This run uses the ASAP7 PDK with modified .lib files. The gates' delay, capacitance and power values were changed, so the results differ from those of the original ASAP7. The other PDK files (.lef, .gds, wire RC) are unchanged.

<file path="src/rtl/decode_exec_stage_pkg.sv">
// Shared constants for the decode/execute boundary of the VeSPA pipeline.
// Register file select encodings and stage FSM state codes.
package decode_exec_stage_pkg;

  localparam int REG_FILE_MSB = 4;
  localparam int DEF_DATA_W   = 32;
  localparam int DEF_REG_AW   = REG_FILE_MSB + 1;
  localparam int DEF_OPC_W    = 5;
  localparam int DEF_CNT_W    = 16;

  localparam logic [1:0] RF_SEL_PC   = 2'b00;
  localparam logic [1:0] RF_SEL_LOAD = 2'b01;
  localparam logic [1:0] RF_SEL_ALU  = 2'b10;
  localparam logic [1:0] RF_SEL_LDI  = 2'b11;

  typedef enum logic {
    RUN   = 1'b0,
    STALL = 1'b1
  } stage_state_e;

endpackage

</file>
<file path="src/rtl/decode_exec_stage_load_use_detector.sv">
// Load-use hazard compare between the EX load and the decode sources.
// Register r0 is compared like any other register.
module load_use_detector
  import decode_exec_stage_pkg::*;
#(
  parameter int REG_AW = DEF_REG_AW
) (
  input  logic              exValid,
  input  logic              exRfWe,
  input  logic [1:0]        exRfInSel,
  input  logic [REG_AW-1:0] exRdAddr,
  input  logic              decValid,
  input  logic [REG_AW-1:0] decRs1Addr,
  input  logic [REG_AW-1:0] decRs2Addr,
  input  logic              decUsesRs1,
  input  logic              decUsesRs2,
  output logic              hazard
);

  logic exIsLoad;
  logic rs1Hit;
  logic rs2Hit;

  assign exIsLoad = exValid & exRfWe
                  & (exRfInSel == RF_SEL_LOAD);
  assign rs1Hit = decUsesRs1
                & (decRs1Addr == exRdAddr);
  assign rs2Hit = decUsesRs2
                & (decRs2Addr == exRdAddr);
  assign hazard = exIsLoad & decValid
                & (rs1Hit | rs2Hit);

endmodule

</file>
<file path="src/rtl/decode_exec_stage.sv">
// ID/EX pipeline register with load-use stall, branch flush
// and saturating stall/flush event counters.
module decode_exec_stage
  import decode_exec_stage_pkg::*;
#(
  parameter int DATA_W = DEF_DATA_W,
  parameter int REG_AW = DEF_REG_AW,
  parameter int OPC_W  = DEF_OPC_W,
  parameter int CNT_W  = DEF_CNT_W
) (
  input  logic              i_Clk,
  input  logic              i_Rst_n,
  input  logic              i_DecValid,
  input  logic [REG_AW-1:0] i_DecRs1Addr,
  input  logic [REG_AW-1:0] i_DecRs2Addr,
  input  logic              i_DecUsesRs1,
  input  logic              i_DecUsesRs2,
  input  logic [REG_AW-1:0] i_DecRdAddr,
  input  logic              i_DecRfWe,
  input  logic [1:0]        i_DecRfInSel,
  input  logic              i_DecMemRe,
  input  logic              i_DecMemWe,
  input  logic [OPC_W-1:0]  i_DecAluOp,
  input  logic [DATA_W-1:0] i_DecOp1Data,
  input  logic [DATA_W-1:0] i_DecOp2Data,
  input  logic [DATA_W-1:0] i_DecImm,
  input  logic [DATA_W-1:0] i_DecPc,
  input  logic              i_FlushExec,
  input  logic              i_Hold,
  output logic              o_ExValid,
  output logic [REG_AW-1:0] o_IrRead1AddrDecodeExec,
  output logic [REG_AW-1:0] o_IrRead2AddrDecodeExec,
  output logic [REG_AW-1:0] o_ExRdAddr,
  output logic              o_ExRfWe,
  output logic [1:0]        o_ExRfInSel,
  output logic              o_ExMemRe,
  output logic              o_ExMemWe,
  output logic [OPC_W-1:0]  o_ExAluOp,
  output logic [DATA_W-1:0] o_ExOp1Data,
  output logic [DATA_W-1:0] o_ExOp2Data,
  output logic [DATA_W-1:0] o_ExImm,
  output logic [DATA_W-1:0] o_ExPc,
  output logic              o_StallFetchDecode,
  output logic [CNT_W-1:0]  o_StallCount,
  output logic [CNT_W-1:0]  o_FlushCount
);

  typedef struct packed {
    logic              valid;
    logic [REG_AW-1:0] rs1;
    logic [REG_AW-1:0] rs2;
    logic [REG_AW-1:0] rd;
    logic              rfWe;
    logic [1:0]        rfInSel;
    logic              memRe;
    logic              memWe;
    logic [OPC_W-1:0]  aluOp;
    logic [DATA_W-1:0] op1;
    logic [DATA_W-1:0] op2;
    logic [DATA_W-1:0] imm;
    logic [DATA_W-1:0] pc;
  } id_ex_t;

  id_ex_t       ex;
  id_ex_t       exNext;
  id_ex_t       decIn;
  stage_state_e state;
  stage_state_e stateNext;
  logic         hazard;
  logic         stall;
  logic         holdEff;
  logic         loadDec;
  logic [CNT_W-1:0] stallCnt;
  logic [CNT_W-1:0] flushCnt;

  load_use_detector #(
    .REG_AW(REG_AW)
  ) u_detect (
    .exValid   (ex.valid),
    .exRfWe    (ex.rfWe),
    .exRfInSel (ex.rfInSel),
    .exRdAddr  (ex.rd),
    .decValid  (i_DecValid),
    .decRs1Addr(i_DecRs1Addr),
    .decRs2Addr(i_DecRs2Addr),
    .decUsesRs1(i_DecUsesRs1),
    .decUsesRs2(i_DecUsesRs2),
    .hazard    (hazard)
  );

  assign stall = hazard & ~i_FlushExec & ~i_Hold
               & (state == RUN);
  assign holdEff = i_Hold & ~i_FlushExec;
  assign loadDec = ~i_FlushExec & ~i_Hold & ~stall;

  always_comb begin
    decIn         = '0;
    decIn.valid   = 1'b1;
    decIn.rs1     = i_DecRs1Addr;
    decIn.rs2     = i_DecRs2Addr;
    decIn.rd      = i_DecRdAddr;
    decIn.rfWe    = i_DecRfWe;
    decIn.rfInSel = i_DecRfInSel;
    decIn.memRe   = i_DecMemRe;
    decIn.memWe   = i_DecMemWe;
    decIn.aluOp   = i_DecAluOp;
    decIn.op1     = i_DecOp1Data;
    decIn.op2     = i_DecOp2Data;
    decIn.imm     = i_DecImm;
    decIn.pc      = i_DecPc;
  end

  always_comb begin
    exNext = ex;
    unique case (1'b1)
      i_FlushExec: exNext = '0;
      holdEff:     exNext = ex;
      stall:       exNext = '0;
      loadDec:     exNext = i_DecValid ? decIn : '0;
      default:     exNext = ex;
    endcase
  end

  // The bubble in EX rules out a hazard in STALL; only hold keeps it.
  always_comb begin
    stateNext = state;
    unique case (state)
      RUN:     if (stall)   stateNext = STALL;
      STALL:   if (!i_Hold) stateNext = RUN;
      default: stateNext = RUN;
    endcase
    if (i_FlushExec) stateNext = RUN;
  end

  always_ff @(posedge i_Clk or negedge i_Rst_n) begin
    if (!i_Rst_n) begin
      ex       <= '0;
      state    <= RUN;
      stallCnt <= '0;
      flushCnt <= '0;
    end else begin
      ex    <= exNext;
      state <= stateNext;
      if (i_FlushExec && flushCnt != '1)
        flushCnt <= flushCnt + 1'b1;
      if (stall && stallCnt != '1)
        stallCnt <= stallCnt + 1'b1;
    end
  end

  assign o_ExValid               = ex.valid;
  assign o_IrRead1AddrDecodeExec = ex.rs1;
  assign o_IrRead2AddrDecodeExec = ex.rs2;
  assign o_ExRdAddr              = ex.rd;
  assign o_ExRfWe                = ex.rfWe;
  assign o_ExRfInSel             = ex.rfInSel;
  assign o_ExMemRe               = ex.memRe;
  assign o_ExMemWe               = ex.memWe;
  assign o_ExAluOp               = ex.aluOp;
  assign o_ExOp1Data             = ex.op1;
  assign o_ExOp2Data             = ex.op2;
  assign o_ExImm                 = ex.imm;
  assign o_ExPc                  = ex.pc;
  assign o_StallFetchDecode      = stall;
  assign o_StallCount            = stallCnt;
  assign o_FlushCount            = flushCnt;

endmodule

</file>
<file path="config.mk">
export PLATFORM = asap7
export DESIGN_NAME = decode_exec_stage
export DESIGN_NICKNAME = d
export VERILOG_FILES = /design/src/rtl/decode_exec_stage_pkg.sv /design/src/rtl/decode_exec_stage_load_use_detector.sv /design/src/rtl/decode_exec_stage.sv
export SDC_FILE = /design/constraint.sdc
export NUM_CORES = 1
export LEC_CHECK = 0
export ABC_AREA = 1
export ABC_CLOCK_PERIOD_IN_PS = 180
export BC_NLDM_LIB_FILES = /design/modified/asap7sc7p5t_AO_RVT_FF_nldm_211120.lib /design/modified/asap7sc7p5t_INVBUF_RVT_FF_nldm_220122.lib /design/modified/asap7sc7p5t_OA_RVT_FF_nldm_211120.lib /design/modified/asap7sc7p5t_SIMPLE_RVT_FF_nldm_211120.lib /design/modified/asap7sc7p5t_SEQ_RVT_FF_nldm_220123.lib
export BUFFER_PORTS_ARGS = -buffer_cell BUFx2_ASAP7_75t_R
export CORE_MARGIN = 1
export CORE_UTILIZATION = 40
export CORNER = BC
export CTS_BUF_LIST = BUFx16f_ASAP7_75t_R
export DETAILED_ROUTE_END_ITERATION = 10
export PLACE_DENSITY = 0.7
export SYNTH_ARGS = -nofsm -noshare
export SYNTH_HDL_FRONTEND = slang
export SYNTH_SLANG_ARGS = --single-unit
export TNS_END_PERCENT = 5
</file>
<file path="constraint.sdc">
# times in ps, capacitances in fF
create_clock -name i_Clk -period 180 [get_ports i_Clk]
set_clock_uncertainty 5 [all_clocks]
set_input_delay 36 -clock i_Clk [delete_from_list [all_inputs] [get_ports i_Clk]]
set_output_delay 36 -clock i_Clk [all_outputs]
set_load 5 [all_outputs]
</file>
<file path="asap7_excerpts/config.mk">
# From asap7/config.mk (excerpt)
# The design's config.mk overrides what is set with ?=.
export DONT_USE_CELLS          = *x1p*_ASAP7* *xp*_ASAP7*
export DONT_USE_CELLS          += SDF* ICG*
export IO_PLACER_H             ?= M4
export IO_PLACER_V             ?= M5
export PLACE_DENSITY ?= 0.60
export MIN_ROUTING_LAYER       ?= M2
export MIN_CLK_ROUTING_LAYER   ?= M4
export MAX_ROUTING_LAYER       ?= M7
</file>
<file path="asap7_excerpts/tech.lef">
# From asap7/lef/asap7_tech_1x_201209.lef (excerpt)
LAYER M2
  TYPE ROUTING ;
  DIRECTION HORIZONTAL ;
  WIDTH 0.018 ;
  PITCH 0.045 0.036 ;
END M2
LAYER M3
  TYPE ROUTING ;
  DIRECTION VERTICAL ;
  PITCH 0.036 ;
  WIDTH 0.018 ;
END M3
LAYER M4
  TYPE ROUTING ;
  DIRECTION HORIZONTAL ;
  PITCH 0.048 ;
  WIDTH 0.024 ;
END M4
LAYER M5
  TYPE ROUTING ;
  DIRECTION VERTICAL ;
  PITCH 0.048 ;
  WIDTH 0.024 ;
END M5
LAYER M6
  TYPE ROUTING ;
  DIRECTION HORIZONTAL ;
  PITCH 0.064 ;
  WIDTH 0.032 ;
END M6
LAYER M7
  TYPE ROUTING ;
  DIRECTION VERTICAL ;
  PITCH 0.064 ;
  WIDTH 0.032 ;
  TYPE ROUTING ;
  DIRECTION VERTICAL ;
END M7
# From asap7/lef/asap7sc7p5t_28_R_1x_220121a.lef (excerpt)
SITE asap7sc7p5t
  CLASS CORE ;
  SIZE 0.054 BY 0.270 ;
END asap7sc7p5t
</file>
<file path="asap7_excerpts/setRC.tcl">
# From asap7/setRC.tcl (excerpt)
# Resistance in kohm and capacitance in fF, per um of wire. Final timing uses extracted values instead.
set_layer_rc -layer M2 -resistance 4.62311E-02 -capacitance 1.84542E-01
set_layer_rc -layer M3 -resistance 3.63251E-02 -capacitance 1.53955E-01
set_layer_rc -layer M4 -resistance 2.03083E-02 -capacitance 1.89434E-01
set_layer_rc -layer M5 -resistance 1.93005E-02 -capacitance 1.71593E-01
set_layer_rc -layer M6 -resistance 1.18619E-02 -capacitance 1.76146E-01
set_layer_rc -layer M7 -resistance 1.25311E-02 -capacitance 1.47030E-01
set_wire_rc -signal -resistance 3.23151E-02 -capacitance 1.73323E-01
set_wire_rc -clock -resistance 5.13971E-02 -capacitance 1.44549E-01
</file>
<file path="asap7_excerpts/modified/cells.lib">
/* Modified .lib (not the original ASAP7 values) */
/* An excerpt, not the whole library; the values are the modified ones that the flow read. It holds,
   for a selection of cell families, the type with the most total area after synthesis of run 1. It
   also covers part of the worst setup path after synthesis of run 1. Some of that path's arcs have
   their delay table, with only the index points near the path's slews and loads. The other tables
   are samples, cut to their first index points. All files have the units and conditions of the
   first. Everything else is left out. */
/* /design/modified/asap7sc7p5t_AO_RVT_FF_nldm_211120.lib (modified) */
library (asap7sc7p5t_AO_RVT_FF_nldm_211120) {
  delay_model : table_lookup;
  capacitive_load_unit (1,ff);
  leakage_power_unit : "1pW";
  time_unit : "1ps";
  voltage_unit : "1V";
  input_threshold_pct_fall : 50;
  input_threshold_pct_rise : 50;
  nom_voltage : 0.77;
  output_threshold_pct_fall : 50;
  output_threshold_pct_rise : 50;
  slew_lower_threshold_pct_fall : 10;
  slew_lower_threshold_pct_rise : 10;
  slew_upper_threshold_pct_fall : 90;
  slew_upper_threshold_pct_rise : 90;
  lu_table_template (delay_template_7x7_x1) {
    variable_1 : input_net_transition;
    variable_2 : total_output_net_capacitance;
  }
  cell (AO32x1_ASAP7_75t_R) {
    area : 0.11664;
    leakage_power () {
      value : 206.676;
    }
    pin (Y) {
      direction : output;
      function : "(A1 * A2 * A3) + (B1 * B2)";
      timing () {
        related_pin : "A1";
        timing_sense : positive_unate;
        timing_type : combinational;
        cell_rise (delay_template_7x7_x1) {
          index_1 ("5, 10");
          index_2 ("0.72, 1.44");
          values ( \
            "10.203, 11.8313", \
            "11.0269, 12.6516" \
          );
        }
      }
    }
    pin (A1) {
      direction : input;
      capacitance : 0.617086;
    }
    pin (A2) {
      direction : input;
      capacitance : 0.521408;
    }
    pin (A3) {
      direction : input;
      capacitance : 0.574367;
    }
    pin (B1) {
      direction : input;
      capacitance : 0.539359;
    }
    pin (B2) {
      direction : input;
      capacitance : 0.491829;
    }
  }
}
/* /design/modified/asap7sc7p5t_INVBUF_RVT_FF_nldm_220122.lib (modified) */
library (asap7sc7p5t_INVBUF_RVT_FF_nldm_211120) {
  lu_table_template (delay_template_7x7_x1) {
    variable_1 : input_net_transition;
    variable_2 : total_output_net_capacitance;
  }
  power_lut_template (power_template_7x7_x1) {
    variable_1 : input_transition_time;
    variable_2 : total_output_net_capacitance;
  }
  cell (BUFx2_ASAP7_75t_R) {
    area : 0.0729;
    leakage_power () {
      value : 212.228;
    }
    pin (Y) {
      direction : output;
      function : "A";
    }
    pin (A) {
      direction : input;
      capacitance : 0.467404;
    }
  }
  cell (BUFx4f_ASAP7_75t_R) {
    area : 0.11664;
    pin (Y) {
      direction : output;
      function : "A";
      timing () {
        related_pin : "A";
        timing_sense : positive_unate;
        timing_type : combinational;
        cell_rise (delay_template_7x7_x1) {
          index_1 ("20, 40");
          index_2 ("5.76, 11.52");
          values ( \
            "20.5084, 24.9734", \
            "24.4322, 28.9964" \
          );
        }
      }
    }
    pin (A) {
      direction : input;
      capacitance : 0.88286;
    }
  }
  cell (INVx1_ASAP7_75t_R) {
    area : 0.04374;
    leakage_power () {
      value : 49.9028;
    }
    pin (Y) {
      direction : output;
      function : "!A";
      timing () {
        related_pin : "A";
        timing_sense : negative_unate;
        timing_type : combinational;
        cell_rise (delay_template_7x7_x1) {
          index_1 ("10, 20, 40");
          index_2 ("2.88, 5.76");
          values ( \
            "14.2247, 22.8122", \
            "18.164, 26.756", \
            "24.228, 34.5877" \
          );
        }
      }
      internal_power () {
        related_pin : "A";
        rise_power (power_template_7x7_x1) {
          index_1 ("5, 10");
          index_2 ("0.72, 1.44");
          values ( \
            "0.138941, 0.143097", \
            "0.133777, 0.136278" \
          );
        }
      }
    }
    pin (A) {
      direction : input;
      capacitance : 0.758925;
    }
  }
}
/* /design/modified/asap7sc7p5t_OA_RVT_FF_nldm_211120.lib (modified) */
library (asap7sc7p5t_OA_RVT_FF_nldm_211120) {
  lu_table_template (delay_template_7x7_x1) {
    variable_1 : input_net_transition;
    variable_2 : total_output_net_capacitance;
  }
  power_lut_template (power_template_7x7_x1) {
    variable_1 : input_transition_time;
    variable_2 : total_output_net_capacitance;
  }
  cell (OAI21x1_ASAP7_75t_R) {
    area : 0.11664;
    leakage_power () {
      value : 256.409;
    }
    pin (Y) {
      direction : output;
      function : "(!A1 * !A2) + (!B)";
      timing () {
        related_pin : "A2";
        timing_sense : negative_unate;
        timing_type : combinational;
        cell_fall (delay_template_7x7_x1) {
          index_1 ("5, 10");
          index_2 ("5.76, 11.52");
          values ( \
            "10.5892, 18.0485", \
            "11.264, 18.7168" \
          );
        }
      }
      internal_power () {
        related_pin : "B";
        when : "(!A1 * A2)";
        rise_power (power_template_7x7_x1) {
          index_1 ("5, 10");
          index_2 ("0.72, 1.44, 2.88");
          values ( \
            "0.345215, 0.35189, 0.361174", \
            "0.337218, 0.341246, 0.349756" \
          );
        }
      }
    }
    pin (A1) {
      direction : input;
      capacitance : 1.06572;
    }
    pin (A2) {
      direction : input;
      capacitance : 0.927871;
    }
    pin (B) {
      direction : input;
      capacitance : 1.18585;
    }
  }
}
/* /design/modified/asap7sc7p5t_SIMPLE_RVT_FF_nldm_211120.lib (modified) */
library (asap7sc7p5t_SIMPLE_RVT_FF_nldm_250407) {
  lu_table_template (delay_template_7x7) {
    variable_1 : input_net_transition;
    variable_2 : total_output_net_capacitance;
  }
  cell (AND2x2_ASAP7_75t_R) {
    area : 0.08748;
    cell_leakage_power : 242.182;
    leakage_power () {
      value : 242.182;
    }
    pin (Y) {
      direction : output;
      function : "(A * B)";
    }
    pin (A) {
      direction : input;
      capacitance : 0.531595;
    }
    pin (B) {
      direction : input;
      capacitance : 0.54239;
    }
  }
  cell (AND3x1_ASAP7_75t_R) {
    area : 0.08748;
    pin (Y) {
      direction : output;
      function : "(A * B * C)";
      timing () {
        related_pin : "C";
        timing_sense : positive_unate;
        timing_type : combinational;
        cell_rise (delay_template_7x7) {
          index_1 ("10, 20, 40");
          index_2 ("0.72, 1.44, 2.88");
          values ( \
            "10.8604, 12.4466, 15.1639", \
            "11.5916, 13.1831, 15.9077", \
            "12.6451, 14.2811, 17.052" \
          );
        }
      }
    }
    pin (A) {
      direction : input;
      capacitance : 0.614123;
    }
    pin (B) {
      direction : input;
      capacitance : 0.5757;
    }
    pin (C) {
      direction : input;
      capacitance : 0.606692;
    }
  }
  cell (NAND2x1_ASAP7_75t_R) {
    area : 0.08748;
    cell_leakage_power : 105.883;
    leakage_power () {
      value : 105.883;
    }
    pin (Y) {
      direction : output;
      function : "(!A) + (!B)";
      timing () {
        related_pin : "A";
        timing_sense : negative_unate;
        timing_type : combinational;
        cell_rise (delay_template_7x7) {
          index_1 ("20, 40");
          index_2 ("0.72, 1.44");
          values ( \
            "11.8025, 14.1033", \
            "15.8328, 18.7897" \
          );
        }
      }
    }
    pin (A) {
      direction : input;
      capacitance : 0.884764;
    }
    pin (B) {
      direction : input;
      capacitance : 0.886051;
    }
  }
  cell (NOR2x1_ASAP7_75t_R) {
    area : 0.08748;
    cell_leakage_power : 82.5712;
    leakage_power () {
      value : 82.5712;
    }
    pin (Y) {
      direction : output;
      function : "(!A * !B)";
      timing () {
        related_pin : "A";
        timing_sense : negative_unate;
        timing_type : combinational;
        cell_rise (delay_template_7x7) {
          index_1 ("5, 10");
          index_2 ("0.72, 1.44, 2.88");
          values ( \
            "7.20765, 9.21438, 13.1393", \
            "8.5023, 10.5731, 14.5176" \
          );
        }
      }
    }
    pin (A) {
      direction : input;
      capacitance : 1.13302;
    }
    pin (B) {
      direction : input;
      capacitance : 1.14836;
    }
  }
  cell (TIEHIx1_ASAP7_75t_R) {
    area : 0.04374;
    cell_leakage_power : 1.56537;
    leakage_power () {
      value : 1.56537;
    }
    pin (H) {
      direction : output;
      function : "1";
    }
  }
  cell (XOR2x2_ASAP7_75t_R) {
    area : 0.16038;
    cell_leakage_power : 427.421;
    leakage_power () {
      value : 427.421;
    }
    pin (Y) {
      direction : output;
      function : "(A * !B) + (!A * B)";
      timing () {
        related_pin : "A";
        timing_sense : non_unate;
        timing_type : combinational;
        cell_rise (delay_template_7x7) {
          index_1 ("5, 10, 20");
          index_2 ("1.44, 2.88");
          values ( \
            "21.8279, 24.2709", \
            "23.2145, 25.6613", \
            "25.6259, 28.0747" \
          );
        }
      }
    }
    pin (A) {
      direction : input;
      capacitance : 1.16512;
    }
    pin (B) {
      direction : input;
      capacitance : 1.26564;
    }
  }
}
/* /design/modified/asap7sc7p5t_SEQ_RVT_FF_nldm_220123.lib (modified) */
library (asap7sc7p5t_SEQ_RVT_FF_nldm_220123) {
  lu_table_template (delay_template_7x7) {
    variable_1 : input_net_transition;
    variable_2 : total_output_net_capacitance;
  }
  power_lut_template (passive_power_template_7x1) {
    variable_1 : input_transition_time;
  }
  cell (DFFASRHQNx1_ASAP7_75t_R) {
    area : 0.37908;
    leakage_power () {
      value : 385.155;
    }
    pin (QN) {
      direction : output;
      function : "IQN";
      timing () {
        related_pin : "CLK";
        timing_sense : non_unate;
        timing_type : rising_edge;
        cell_rise (delay_template_7x7) {
          index_1 ("5, 10");
          index_2 ("2.88, 5.76, 11.52");
          values ( \
            "41.6749, 50.3851, 65.2018", \
            "43.0501, 51.7585, 66.6085" \
          );
        }
      }
    }
    pin (CLK) {
      direction : input;
      capacitance : 0.593719;
      internal_power () {
        when : "(!D * !RESETN * !SETN * !QN)";
        rise_power (passive_power_template_7x1) {
          index_1 ("5, 10");
          values ( \
            "0.230805, 0.227465" \
          );
        }
      }
    }
    pin (D) {
      direction : input;
      capacitance : 0.735646;
    }
    pin (RESETN) {
      direction : input;
      capacitance : 0.947433;
    }
    pin (SETN) {
      direction : input;
      capacitance : 1.37406;
    }
    ff (IQN,IQNN) {
      clear : "!SETN";
      clocked_on : "CLK";
      next_state : "!D";
      preset : "!RESETN";
    }
  }
}
</file>
(results with the modified .lib)
# --- Word level (Yosys, flattened, before mapping) ---
# Cells that the tools add are included.
classes:
  addsub: 2
  eq_ne: 5
  muxes: 6
  n_bitwise: 16
  reduce_logical: 4
op_table:
  columns: ["op", "count"]
  rows:
  - ["one-hot mux 154 bit (2 select lines)", 1]
  - ["2-to-1 mux 154 bit", 1]
  - ["adder 16 x 1 -> 16 bit, second input constant", 2]
  - ["inequality test 16 bit, second input constant", 2]
  - ["AND 1 bit", 11]
  - ["equality test 5 bit", 2]
  - ["NOT 1 bit", 4]
  - ["2-to-1 mux 1 bit", 3]
  - ["equality test 2 x 1 -> 1 bit, second input constant", 1]
  - ["logical AND 1 bit", 2]
  - ["one-hot mux 1 bit (2 select lines)", 1]
  - ["nonzero test 2 bit", 1]
  - ["OR reduction 2 bit", 1]
  - ["OR 1 bit", 1]
word_totals:
  ff_bits: 187
  input_bits: 160
  output_inout_bits: 187
  elab_cells: 49

# --- Depth between registers and ports, before layout ---
# Gate-level depths: netlist of run 1.
logic_depth:
  word_depth: 10
  depth_mapped: 10
  mapped_depth_nobuf: 8

# --- Hierarchy ---
# From an unflattened synthesis of run 1, not the netlist that was laid out.
unflattened:
  cells_unflattened: 1111
  hier_area_um2: 144.619
by_module_without_submodules:
  columns: ["mod", "n_inst", "cells_per_inst", "area_per_inst_um2", "seq_area_each_um2"]
  rows:
  - ["decode_exec_stage", 1, 1080, 141.382, 70.888]
  - ["load_use_detector", 1, 31, 3.237, 0.000]

# --- Worst setup path after synthesis of run 1 ---
# Ideal clock, no wire load.
synth_timing:
  path_kind: "reg2out"
  startpoint: "register ex (netlist bit o_ExRdAddr[3])"
  endpoint: "output o_StallFetchDecode"
  arrival_time_ps: 158.4
  t_required_ps: 139.0
  slack_ps: -19.4
  stages_incl_launch_ff: 8
  n_path_buf: 1
  cell_sequence: "DFFASRHQNx1 -> INVx3 -> NAND2x1 -> AND3x1 -> AND3x1 -> OAI21x1 -> INVx1 -> BUFx4f"
synth_via:
  elab_chain_len: 7
  elab_cells_between_ends: 9
  cone_classes: "eq/ne: 2; bitwise: 7"
synth_rtl:
  columns: ["element", "line_no", "text"]
  rows:
  - ["start: declaration", "decode_exec_stage.sv:64", "id_ex_t ex;"]
  - ["start signal: assignment", "decode_exec_stage.sv:142", "ex <= exNext;"]
  - ["equality test 5 bit (on tied branches)", "decode_exec_stage_load_use_detector.sv:27, decode_exec_stage_load_use_detector.sv:29", null]
  - ["AND 1 bit (on tied branches)", "decode_exec_stage_load_use_detector.sv:27, decode_exec_stage_load_use_detector.sv:29", null]
  - ["OR 1 bit *", "decode_exec_stage_load_use_detector.sv:31", "& (rs1Hit | rs2Hit);"]
  - ["AND 1 bit *", "decode_exec_stage_load_use_detector.sv:31", null]
  - ["AND 1 bit * (2 in series)", "decode_exec_stage.sv:91", "assign stall = hazard & ~i_FlushExec & ~i_Hold"]
  - ["AND 1 bit *", "decode_exec_stage.sv:92", "& (state == RUN);"]
  - ["end: declaration", "decode_exec_stage.sv:43", "output logic o_StallFetchDecode,"]
# Mark *: on every way between the ends. The rest lies on a longest branch, timed or not.

# --- Worst setup path in the final report of run 1 ---
# Ends and elaborated chain as after synthesis.

# --- Use of the excerpt's cells after synthesis of run 1 ---
synth_cell_usage:
  columns: ["cell_type", "count", "area_um2"]
  rows:
  - ["DFFASRHQNx1", 187, 70.888]
  - ["OAI21x1", 154, 17.963]
  - ["INVx1", 307, 13.428]
  - ["NAND2x1", 128, 11.197]
  - ["XOR2x2", 30, 4.811]
  - ["AND2x2", 44, 3.849]
  - ["AO32x1", 30, 3.499]
  - ["BUFx2", 32, 2.333]
  - ["AND3x1", 21, 1.837]
  - ["BUFx4f", 10, 1.166]
  - ["NOR2x1", 11, 0.962]
  - ["TIEHIx1", 1, 0.044]
  - ["other types (16)", 61, 6.794]
  - ["total", 1016, 138.772]

# --- Cell delays on the worst setup path before layout of run 1 ---
# Ideal clock, no wire load.
synth_launch:
  path_kind: "reg2out"
  launch_clock_arrival_ps: 0.0
synth_path_arcs:
  columns: ["cell_type", "pins", "edge_in_out", "input_transition_ps", "fanout", "load_cap_fF", "cell_delay_ps"]
  rows:
  - ["DFFASRHQNx1", "CLK to QN", "rise to rise", 0.0, 3, 4.47, 45.1]
  - ["INVx3", "A to Y", "rise to fall", 32.9, 3, 6.71, 16.6]
  - ["NAND2x1", "A to Y", "fall to rise", 20.7, 1, 0.61, 11.6]
  - ["AND3x1", "C to Y", "rise to rise", 11.9, 1, 0.61, 10.8]
  - ["AND3x1", "A to Y", "rise to rise", 5.2, 1, 0.93, 10.3]
  - ["OAI21x1", "A2 to Y", "rise to fall", 6.3, 8, 7.13, 12.5]
  - ["INVx1", "A to Y", "fall to rise", 23.2, 6, 4.40, 23.8]
  - ["BUFx4f", "A to Y", "rise to rise", 34.3, 10, 11.32, 27.7]
synth_capture:
  arrival_time_ps: 158.4
  t_required_ps: 139.0
  slack_ps: -19.4

(results with the modified .lib)
==> results.sh, run 1 <==
export IMPL_status="finished with violations"
export IMPL_violations="negative setup slack"
export IMPL_crit_start="o_ExRdAddr[3]"
export IMPL_power_per_cell_area_nw_per_um2=16900
export IMPL_worstSetupPathType="reg -> out"
export IMPL_setup_tns_ps=-3686
export IMPL_htree_levels=4
export IMPL_numCtsBuffers=17
export IMPL_worst_slack_ps=-43.2
export IMPL_crit_fanout=3
export IMPL_async_flop_share_pct=100
export IMPL_io_buffers=346
export IMPL_path_cells="BUFx3, AOI22x1, AND3x1, AND3x1, OAI21x1, INVx2, BUFx6f"
export IMPL_drv_cap=0
export IMPL_gp_congestion=0.568
export IMPL_ys_types=28
export IMPL_critPathBufInv=3
export IMPL_setup_viol=171
export IMPL_yosysWarnings=1
export IMPL_dp_cells=1718
export IMPL_dp_hpwl_um=2700
export IMPL_cts_root_buf="BUFx16f"
export IMPL_min_period_ps=223
export IMPL_area_growth_pct=45.9
export IMPL_cts_clk_slew_worst_paths_ps=12
export IMPL_rr_startpoint="o_ExRdAddr[3]"
export IMPL_synth_seq_cells=187
export IMPL_fmax_mhz=4480
export IMPL_drtPass1Iterations=4
export IMPL_synth_main_ff_cell="DFFASRHQNx1"
export IMPL_synth_simple_area_share_pct=14.0
export IMPL_worst_slew_pin_transition_ps=73.1
export IMPL_diodes=0
export IMPL_cts_tree="done"
export IMPL_cp_top_family="buffers and inverters"
export IMPL_die_y_um=20.6
export IMPL_cpPeakStageDelay_ps=48
export IMPL_worstPathRequired_ps=139
export IMPL_wirelength_um=3590
export IMPL_grt_max_degree=31
export IMPL_drt_iter0_drc=222
export IMPL_synth_compound_gate_area_share_pct=18.0
export IMPL_grt_overflow=0
export IMPL_final_common_cell="BUFx2"
export IMPL_start_kind="register"
export IMPL_reg2reg_depth=10
export IMPL_syn_area_um2=139
export IMPL_yosysSeqAreaShare_pct=51.1
export IMPL_p_total_w=0.00343
export IMPL_hold_viol_final=0
export IMPL_vias=11400
export IMPL_rrSetupSlack_ps=-31
export IMPL_critPathCaptureType="output pin"
export IMPL_routed_via_density=5.96
export IMPL_irDropWorstVdd_mv=8.93
export IMPL_postSynthCellCount=1016
export IMPL_wl_per_cell_um=1.88
export IMPL_placed_area_um2=180
export IMPL_clkSinkCount=187
export IMPL_clk_latency_ps=51
export IMPL_core_region_area_um2=341
export IMPL_leakage_nw=251
export IMPL_hp_class="in -> async"
export IMPL_grt_pass1_wl_um=5650
export IMPL_grt_util_all_layers_pct=10.3
export IMPL_mostFrequentLayoutCells="BUFx2, INVx1, DFFASRHQNx1, TIEHIx1, OAI21x1"
export IMPL_drcViolationCount=0
export IMPL_layout_drive_gt1_share_pct=41.2
export IMPL_synth_comb_area_leader="compound AO/OA/AOI/OAI gates"
export IMPL_dp_slack_ps=-6.71
export IMPL_crit_slowest_cell="DFFASRHQNx1"
export IMPL_rows=68
export IMPL_postRouteAntennaNets=0
export IMPL_finalNonFillerCells=1912
export IMPL_ioPinCount=347
export IMPL_initial_core_util_pct=40.7
export IMPL_first_global_vias=11000
export IMPL_final_nets=1923
export IMPL_die_area_um2=425
export IMPL_slew_headroom_pct=77.1
export IMPL_worstReg2RegEnd="o_ExValid"
export IMPL_syn_avg_cell_area_um2=0.137
export IMPL_cts_path_max_buffers=2
export IMPL_synthAdderAreaFrac_pct=0
export IMPL_period_share_pct=124
export IMPL_cp_common_cell="AND3x1"
export IMPL_synth_xor_area_share_pct=3.70
export IMPL_fp_dieW_um=20.6
export IMPL_cp_arrival_ps=182
export IMPL_rsz0062_at_grt="yes"
export IMPL_final_max_slew_viol_count=0
export IMPL_stdcell_area_um2=202
-- cell usage after synthesis (3+ instances only) --
cell type | n | area (um2)
AND2x2 | 44 | 3.85
AND3x1 | 21 | 1.84
AND4x1 | 10 | 1.02
AO21x1 | 17 | 1.49
AO32x1 | 30 | 3.50
AOI21x1 | 10 | 1.17
BUFx2 | 32 | 2.33
BUFx4f | 10 | 1.17
BUFx6f | 3 | 0.437
DFFASRHQNx1 | 187 | 70.9
INVx1 | 307 | 13.4
INVx2 | 6 | 0.350
NAND2x1 | 128 | 11.2
NOR2x1 | 11 | 0.962
OAI21x1 | 154 | 18.0
XOR2x2 | 30 | 4.81
-- how the worst max path moves through the flow --
stage | endpoint | slack (ps) | cells past startpoint
2_1_floorplan | o_StallFetchDecode | -7 | 7
3_3_place_gp | o_StallFetchDecode | -7 | 7
3_5_place_dp | o_StallFetchDecode | -7 | 7
4_1_cts | o_StallFetchDecode | -49 | 7
5_1_grt | o_StallFetchDecode | -52 | 7
6_report | o_StallFetchDecode | -43 | 7
-- cells by family (layout without fill, tap and decap cells) --
family,after synthesis,after routing
other,1,187
xor gates and xnor gates,32,32
DFF,187,187
and+or+nand+nor,216,217
AOI/OAI and AO/OA,217,217
buffers and inverters,363,936
-- power breakdown --
group          switching (W)  total, W  leakage, nW  internal, W
Sequential         0.0000635  0.000852         40.1     0.000788
Clock               0.000741   0.00148         15.0     0.000742
Combinational       0.000628   0.00109          196     0.000466
Total                0.00143   0.00343          251      0.00200
-- worst reg2reg max path: stages, from the launching register on --
cell and delay, ps:
DFFASRHQNx1 48, BUFx3 22, AOI22x1 6, AND3x1 11
AND3x1 11, OAI21x1 7, BUFx3 16, BUFx6f 16
NAND3x2 20, BUFx3 31, OAI21x1 12
-- repair_timing --
action,in CTS,in global routing
cloned,0,3
pin swaps,2,14
hold buffers,148,0
endpoints found under the hold margin,164,0
setup buffers,12,2
setup endpoints to repair,184,193
resized for setup,84,29
-- registers in the layout (all words and copies together) (netlist names), 2 cells and up --
signal / flops
o_ExPc: 32
o_ExAluOp: 5
o_IrRead2AddrDecodeExec: 5
o_FlushCount: 16
o_IrRead1AddrDecodeExec: 5
o_ExOp1Data: 32
o_ExOp2Data: 32
o_ExRdAddr: 5
o_ExRfInSel: 2
o_StallCount: 16
o_ExImm: 32
-- routing by layer --
metal | GRT usage, % | wire length, um | vias up
M2 | 24.0 | 1280 | 6027
M4 | 4.27 | 508 | 168
M7 | 0 | 0 | -
M5 | 3.22 | 148 | 0
M3 | 19.4 | 1660 | 870
M1 | - | - | 4328
M6 | 0 | 0 | 0
-- final cells by class --
class / count / area (um2)
fillers: 1678 / 139
flip-flops and latches: 187 / 70.9
multi-input cells: 466 / 49.8
repair buffers: 589 / 48.3
inverters: 315 / 14.3
tie cells: 187 / 8.18
clock buffers: 17 / 5.45
well taps: 136 / 3.97
clock inverters: 15 / 1.49
-- through the flow --
step	util, %	hold slack, ps
floorplan	-	15.8
global placement	52.8	27.7
detailed placement	52.8	27.2
CTS	58.9	0.0791
global route	59.3	0.224
finish	59.3	0.0238
Power figures use the tool's default switching activity.
==> run 2, diff against run 1 <==
Settings changed: CAP_MARGIN set to 20, PLACE_DENSITY 0.7 to 0.64.
(results with the modified .lib)
==> run 2 against run 1 <==
The run still ends with negative setup slack unresolved; largest power group unchanged; die area did not move; register-to-register slack got worse by 3 ps; maximum frequency rose by 1.0%; flip-flop and latch count did not move; wire length fell by 1.1%; utilization rose by 0.068 points; non-clock buffer count rose by 5; largest cell class unchanged; first-iteration DRC count fell by 12%; hold slack improved by 3.8 ps; cell area rose by 0.12%.
==> results.sh, run 2 (same netlist as run 1, synthesis figures left out) <==
export IMPL_status="finished with violations"
export IMPL_violations="negative setup slack"
export IMPL_core_region_area_um2=341
export IMPL_area_growth_pct=46.0
export IMPL_cp_top_family="flip-flops"
export IMPL_rrSetupSlack_ps=-33
export IMPL_p_total_w=0.00333
export IMPL_cpPeakStageDelay_ps=48
export IMPL_htree_levels=4
export IMPL_cts_tree="done"
export IMPL_die_y_um=20.6
export IMPL_wl_per_cell_um=1.86
export IMPL_cts_path_max_buffers=2
export IMPL_finalNonFillerCells=1915
export IMPL_drt_iter0_drc=196
export IMPL_rr_startpoint="o_ExRdAddr[3]"
export IMPL_die_area_um2=425
export IMPL_wirelength_um=3560
export IMPL_hold_slack_ps=3.84
export IMPL_fp_dieW_um=20.6
export IMPL_irDropWorstVdd_mv=10.7
export IMPL_drv_cap=0
export IMPL_hp_class="in -> reg"
export IMPL_grt_util_all_layers_pct=10.2
export IMPL_worstSetupPathType="reg -> out"
export IMPL_diodes=0
export IMPL_fmax_mhz=4530
export IMPL_crit_fanout=3
export IMPL_cts_clk_slew_worst_paths_ps=15
export IMPL_clkSinkCount=187
export IMPL_cp_arrival_ps=180
export IMPL_period_share_pct=123
export IMPL_hold_viol_final=0
export IMPL_power_per_cell_area_nw_per_um2=16400
export IMPL_final_nets=1928
export IMPL_mostFrequentLayoutCells="BUFx2, INVx1, DFFASRHQNx1, TIEHIx1, OAI21x1"
export IMPL_setup_viol=172
export IMPL_gp_congestion=0.575
export IMPL_final_max_slew_viol_count=0
export IMPL_dp_cells=1722
export IMPL_crit_slowest_cell="DFFASRHQNx1"
export IMPL_whs_path_depth=4
export IMPL_layout_drive_gt1_share_pct=41.3
export IMPL_first_global_vias=10800
export IMPL_final_common_cell="BUFx2"
export IMPL_stdcell_area_um2=203
export IMPL_io_buffers=346
export IMPL_worst_slew_pin_transition_ps=137
export IMPL_dp_hpwl_um=2720
export IMPL_worst_slack_ps=-41.0
export IMPL_cp_common_cell="AND3x1"
export IMPL_min_period_ps=221
export IMPL_drtPass1Iterations=3
export IMPL_initial_core_util_pct=40.7
export IMPL_rsz0062_at_grt="yes"
export IMPL_ioPinCount=347
export IMPL_grt_overflow=0
export IMPL_critPathCaptureType="output pin"
export IMPL_critPathBufInv=3
export IMPL_placed_area_um2=181
export IMPL_grt_max_degree=32
export IMPL_path_cells="BUFx3, AOI22x1, AND3x1, AND3x1, OAI21x1, INVx2, BUFx6f"
export IMPL_cts_root_buf="BUFx16f"
export IMPL_routed_via_density=5.93
export IMPL_hold_start="i_DecImm[7]"
export IMPL_slew_headroom_pct=57.2
export IMPL_postRouteAntennaNets=0
export IMPL_reg2reg_depth=12
export IMPL_vias=11400
export IMPL_clk_latency_ps=51
export IMPL_numCtsBuffers=17
export IMPL_drcViolationCount=0
export IMPL_rows=68
export IMPL_worstReg2RegEnd="o_StallCount[13]"
export IMPL_start_kind="register"
export IMPL_worstHoldEndpoint="o_ExImm[7]"
export IMPL_leakage_nw=256
export IMPL_grt_pass1_wl_um=5550
export IMPL_worstPathRequired_ps=139
[run 2: cell count changes in the layout (fill, tap and decap cells not counted), sizes merged]
cell and delta:
BUF +5, CKINVDC -1, NAND3 -1
[run 2: metal layers]
layer	vias up	track usage (%)	wire, um
M7	-	0	0
M2	5997	23.9	1290
M5	0	3.57	165
M3	866	18.7	1600
M1	4334	-	-
M6	0	0	0
M4	167	4.24	498
[run 2: through the flow]
step                worst slack (ps)  setup TNS (ps)  util (%)
floorplan                      -6.90            -366         -
global route                   -49.1           -5099      59.4
finish                         -41.0           -4121      59.4
CTS                            -44.2           -1711      58.8
detailed placement             -10.7            -157      53.0
global placement               -11.0            -168      53.0
[run 2: worst max path at each step]
stage,startpoint,end,depth (start not counted)
5_1_grt,o_ExRdAddr[3],o_StallFetchDecode,7
3_3_place_gp,i_DecRs2Addr[2],o_StallCount[5],9
6_report,o_ExRdAddr[3],o_StallFetchDecode,7
4_1_cts,o_ExRdAddr[3],o_StallFetchDecode,7
2_1_floorplan,o_ExRdAddr[0],o_StallFetchDecode,7
3_5_place_dp,i_DecRs2Addr[2],o_StallCount[5],9
[run 2: what timing repair did]
| action | CTS | global route |
|---|---|---|
| pin swaps | 2 | 11 |
| hold buffers | 150 | 0 |
| gates cloned | 0 | 4 |
| gates resized for setup | 82 | 33 |
| setup buffers | 9 | 2 |
| setup endpoints to repair | 150 | 191 |
| hold endpoints to repair | 170 | 0 |
[run 2: worst reg2reg max path: stages, from the launching register on]
cell and delay (ps):
DFFASRHQNx1 48, BUFx3 22, AOI22x1 6, AND3x1 10, AND3x1 11, OAI21x1 7
BUFx3 15, BUFx6f 14, BUFx12f 15, AOI21x1 15, BUFx6f 19, OAI21x1 6
OAI21x1 3
[run 2: area by class of cell]
class	count	area (um2)
multi-input combinational	465	49.5
tap	136	3.97
timing repair buffer	594	49.4
clock inverter	13	0.831
inverter	315	14.3
tie	187	8.18
sequential	187	70.9
timing repair inverter	1	0.0729
fill	1814	138
clock buffer	17	5.45
[run 2: power breakdown]
part	switching (W)	internal [W]	total [W]
Combinational	0.000623	0.000464	0.00109
Sequential	0.0000612	0.000789	0.000851
Clock	0.000674	0.000721	0.00139
==> run 3, diff against run 2 <==
Settings changed: GPL_TIMING_DRIVEN set to 0.
(results with the modified .lib)
==> run 3 against run 2 <==
The run still ends with negative setup slack unresolved; via count down 2.8%; sequential power up 2%; wire length down 2.9%; maximum frequency down 6.4%; total power up 0.96%; final cell count down 1.6%; register-to-register slack worse by 9 ps; critical endpoint unchanged; sequential share of layout area up 0.64 points; hold slack worse by 0.88 ps; die area unchanged; utilization down 1.1 points; flip-flop and latch count unchanged; critical path type unchanged.
==> results.sh, run 3 (same netlist as run 1, synthesis figures left out) <==
export IMPL_status="finished with violations"
export IMPL_violations="negative setup slack"
export IMPL_grt_overflow=0
export IMPL_period_share_pct=131
export IMPL_setup_viol=182
export IMPL_dp_cells=1686
export IMPL_final_nets=1895
export IMPL_whs_path_depth=3
export IMPL_routed_via_density=5.86
export IMPL_worstReg2RegEnd="o_ExOp2Data[5]"
export IMPL_io_buffers=346
export IMPL_drv_cap=0
export IMPL_worstHoldEndpoint="o_FlushCount[11]"
export IMPL_die_area_um2=425
export IMPL_slew_headroom_pct=52.6
export IMPL_worstSetupPathType="reg -> out"
export IMPL_area_growth_pct=43.4
export IMPL_htree_levels=4
export IMPL_irDropWorstVdd_mv=9.00
export IMPL_cp_arrival_ps=195
export IMPL_reg2reg_depth=11
export IMPL_worst_slew_pin_transition_ps=152
export IMPL_worstPathRequired_ps=139
export IMPL_dp_hpwl_um=2600
export IMPL_critPathCaptureType="output pin"
export IMPL_grt_util_all_layers_pct=9.83
export IMPL_fp_dieW_um=20.6
export IMPL_cts_tree="done"
export IMPL_stdcell_area_um2=199
export IMPL_diodes=0
export IMPL_drcViolationCount=0
export IMPL_final_core_util_pct=58.3
export IMPL_drt_iter0_drc=141
export IMPL_start_kind="register"
export IMPL_power_per_cell_area_nw_per_um2=16900
export IMPL_rows=68
export IMPL_die_y_um=20.6
export IMPL_core_region_area_um2=341
export IMPL_cts_clk_slew_worst_paths_ps=14
export IMPL_p_total_w=0.00336
export IMPL_wirelength_um=3450
export IMPL_gp_congestion=0.564
export IMPL_hold_viol_final=0
export IMPL_initial_core_util_pct=40.7
export IMPL_final_common_cell="BUFx2"
export IMPL_cts_root_buf="BUFx16f"
export IMPL_clkSinkCount=187
export IMPL_leakage_nw=241
export IMPL_rsz0062_at_grt="yes"
export IMPL_grt_pass1_wl_um=5360
export IMPL_postRouteAntennaNets=0
export IMPL_vias=11000
export IMPL_crit_fanout=3
export IMPL_hp_class="in -> reg"
export IMPL_clk_latency_ps=50
export IMPL_hold_start="i_FlushExec"
export IMPL_first_global_vias=10400
export IMPL_cts_path_max_buffers=2
export IMPL_drtPass1Iterations=5
export IMPL_layout_drive_gt1_share_pct=40.1
export IMPL_fill_cells=1875
export IMPL_wl_per_cell_um=1.83
export IMPL_numCtsBuffers=17
export IMPL_worst_slack_ps=-56.0
export IMPL_placed_area_um2=177
export IMPL_mostFrequentLayoutCells="BUFx2, INVx1, DFFASRHQNx1, TIEHIx1, OAI21x1"
export IMPL_ioPinCount=347
export IMPL_rr_startpoint="o_ExRdAddr[3]"
export IMPL_finalNonFillerCells=1884
export IMPL_hold_slack_ps=2.96
export IMPL_final_max_slew_viol_count=0
export IMPL_grt_max_degree=66
export IMPL_min_period_ps=236
export IMPL_fmax_mhz=4240
export IMPL_rrSetupSlack_ps=-42
## run 3: metrics by stage
| stage | worst slack, ps | TNS (ps) |
|---|---|---|
| 2_1_floorplan | -6.90 | -366 |
| 3_3_place_gp | -175 | -34182 |
| 3_5_place_dp | -45.2 | -4084 |
| 4_1_cts | -60.1 | -4393 |
| 5_1_grt | -64.9 | -6758 |
| 6_report | -56.0 | -5310 |
## run 3: timing repair
action | 4_1_cts | 5_1_grt
pin swaps | 8 | 19
setup buffers | 4 | 5
hold endpoints to repair | 153 | 6
hold buffers | 153 | 1
gates cloned | 0 | 3
gates resized for setup | 67 | 39
setup endpoints to repair | 176 | 198
## run 3: metal layers
layer / GRT usage, % / routed length (um)
M4: 4.40 / 487
M6: 0 / 0
M3: 17.4 / 1510
M7: 0 / 0
M2: 23.5 / 1290
M5: 3.55 / 169
## run 3: worst max-delay path by stage
stage | from | to | slack [ps]
2_1_floorplan | o_ExRdAddr[0] | o_StallFetchDecode | -7
3_3_place_gp | i_Rst_n | o_StallCount[6] | -175
3_5_place_dp | i_FlushExec | o_StallFetchDecode | -45
4_1_cts | o_ExRdAddr[3] | o_StallFetchDecode | -60
5_1_grt | o_ExRdAddr[3] | o_StallFetchDecode | -65
6_report | o_ExRdAddr[3] | o_StallFetchDecode | -56
## run 3: power by group
| part | switching [W] | leakage, nW | internal, W |
|---|---|---|---|
| clock network | 0.000725 | 14.8 | 0.000738 |
| registers | 0.0000749 | 40.1 | 0.000789 |
| logic | 0.000600 | 186 | 0.000437 |
| total | 0.00140 | 241 | 0.00196 |
## run 3: area by class of cell
| type | instances | area, um2 | area share, % |
|---|---|---|---|
| Tie cell | 187 | 8.18 | 4.11 |
| Clock buffer | 17 | 5.45 | 2.74 |
| Buffer | 48 | 5.50 | 2.76 |
| Clock inverter | 15 | 1.62 | 0.813 |
| Sequential cell | 187 | 70.9 | 35.6 |
| Inverter | 315 | 14.2 | 7.15 |
| Tap cell | 136 | 3.97 | 1.99 |
| Timing Repair Buffer | 514 | 39.6 | 19.9 |
| Multi-Input combinational cell | 465 | 49.5 | 24.9 |
## run 3: worst max-delay path, cell delays in order (launching register included)
cell,delay (ps)
DFFASRHQNx1,49
BUFx3,22
AOI22x1,6
AND3x1,11
AND3x1,10
OAI21x1,8
INVx3,8
BUFx6f,13
BUFx6f,14
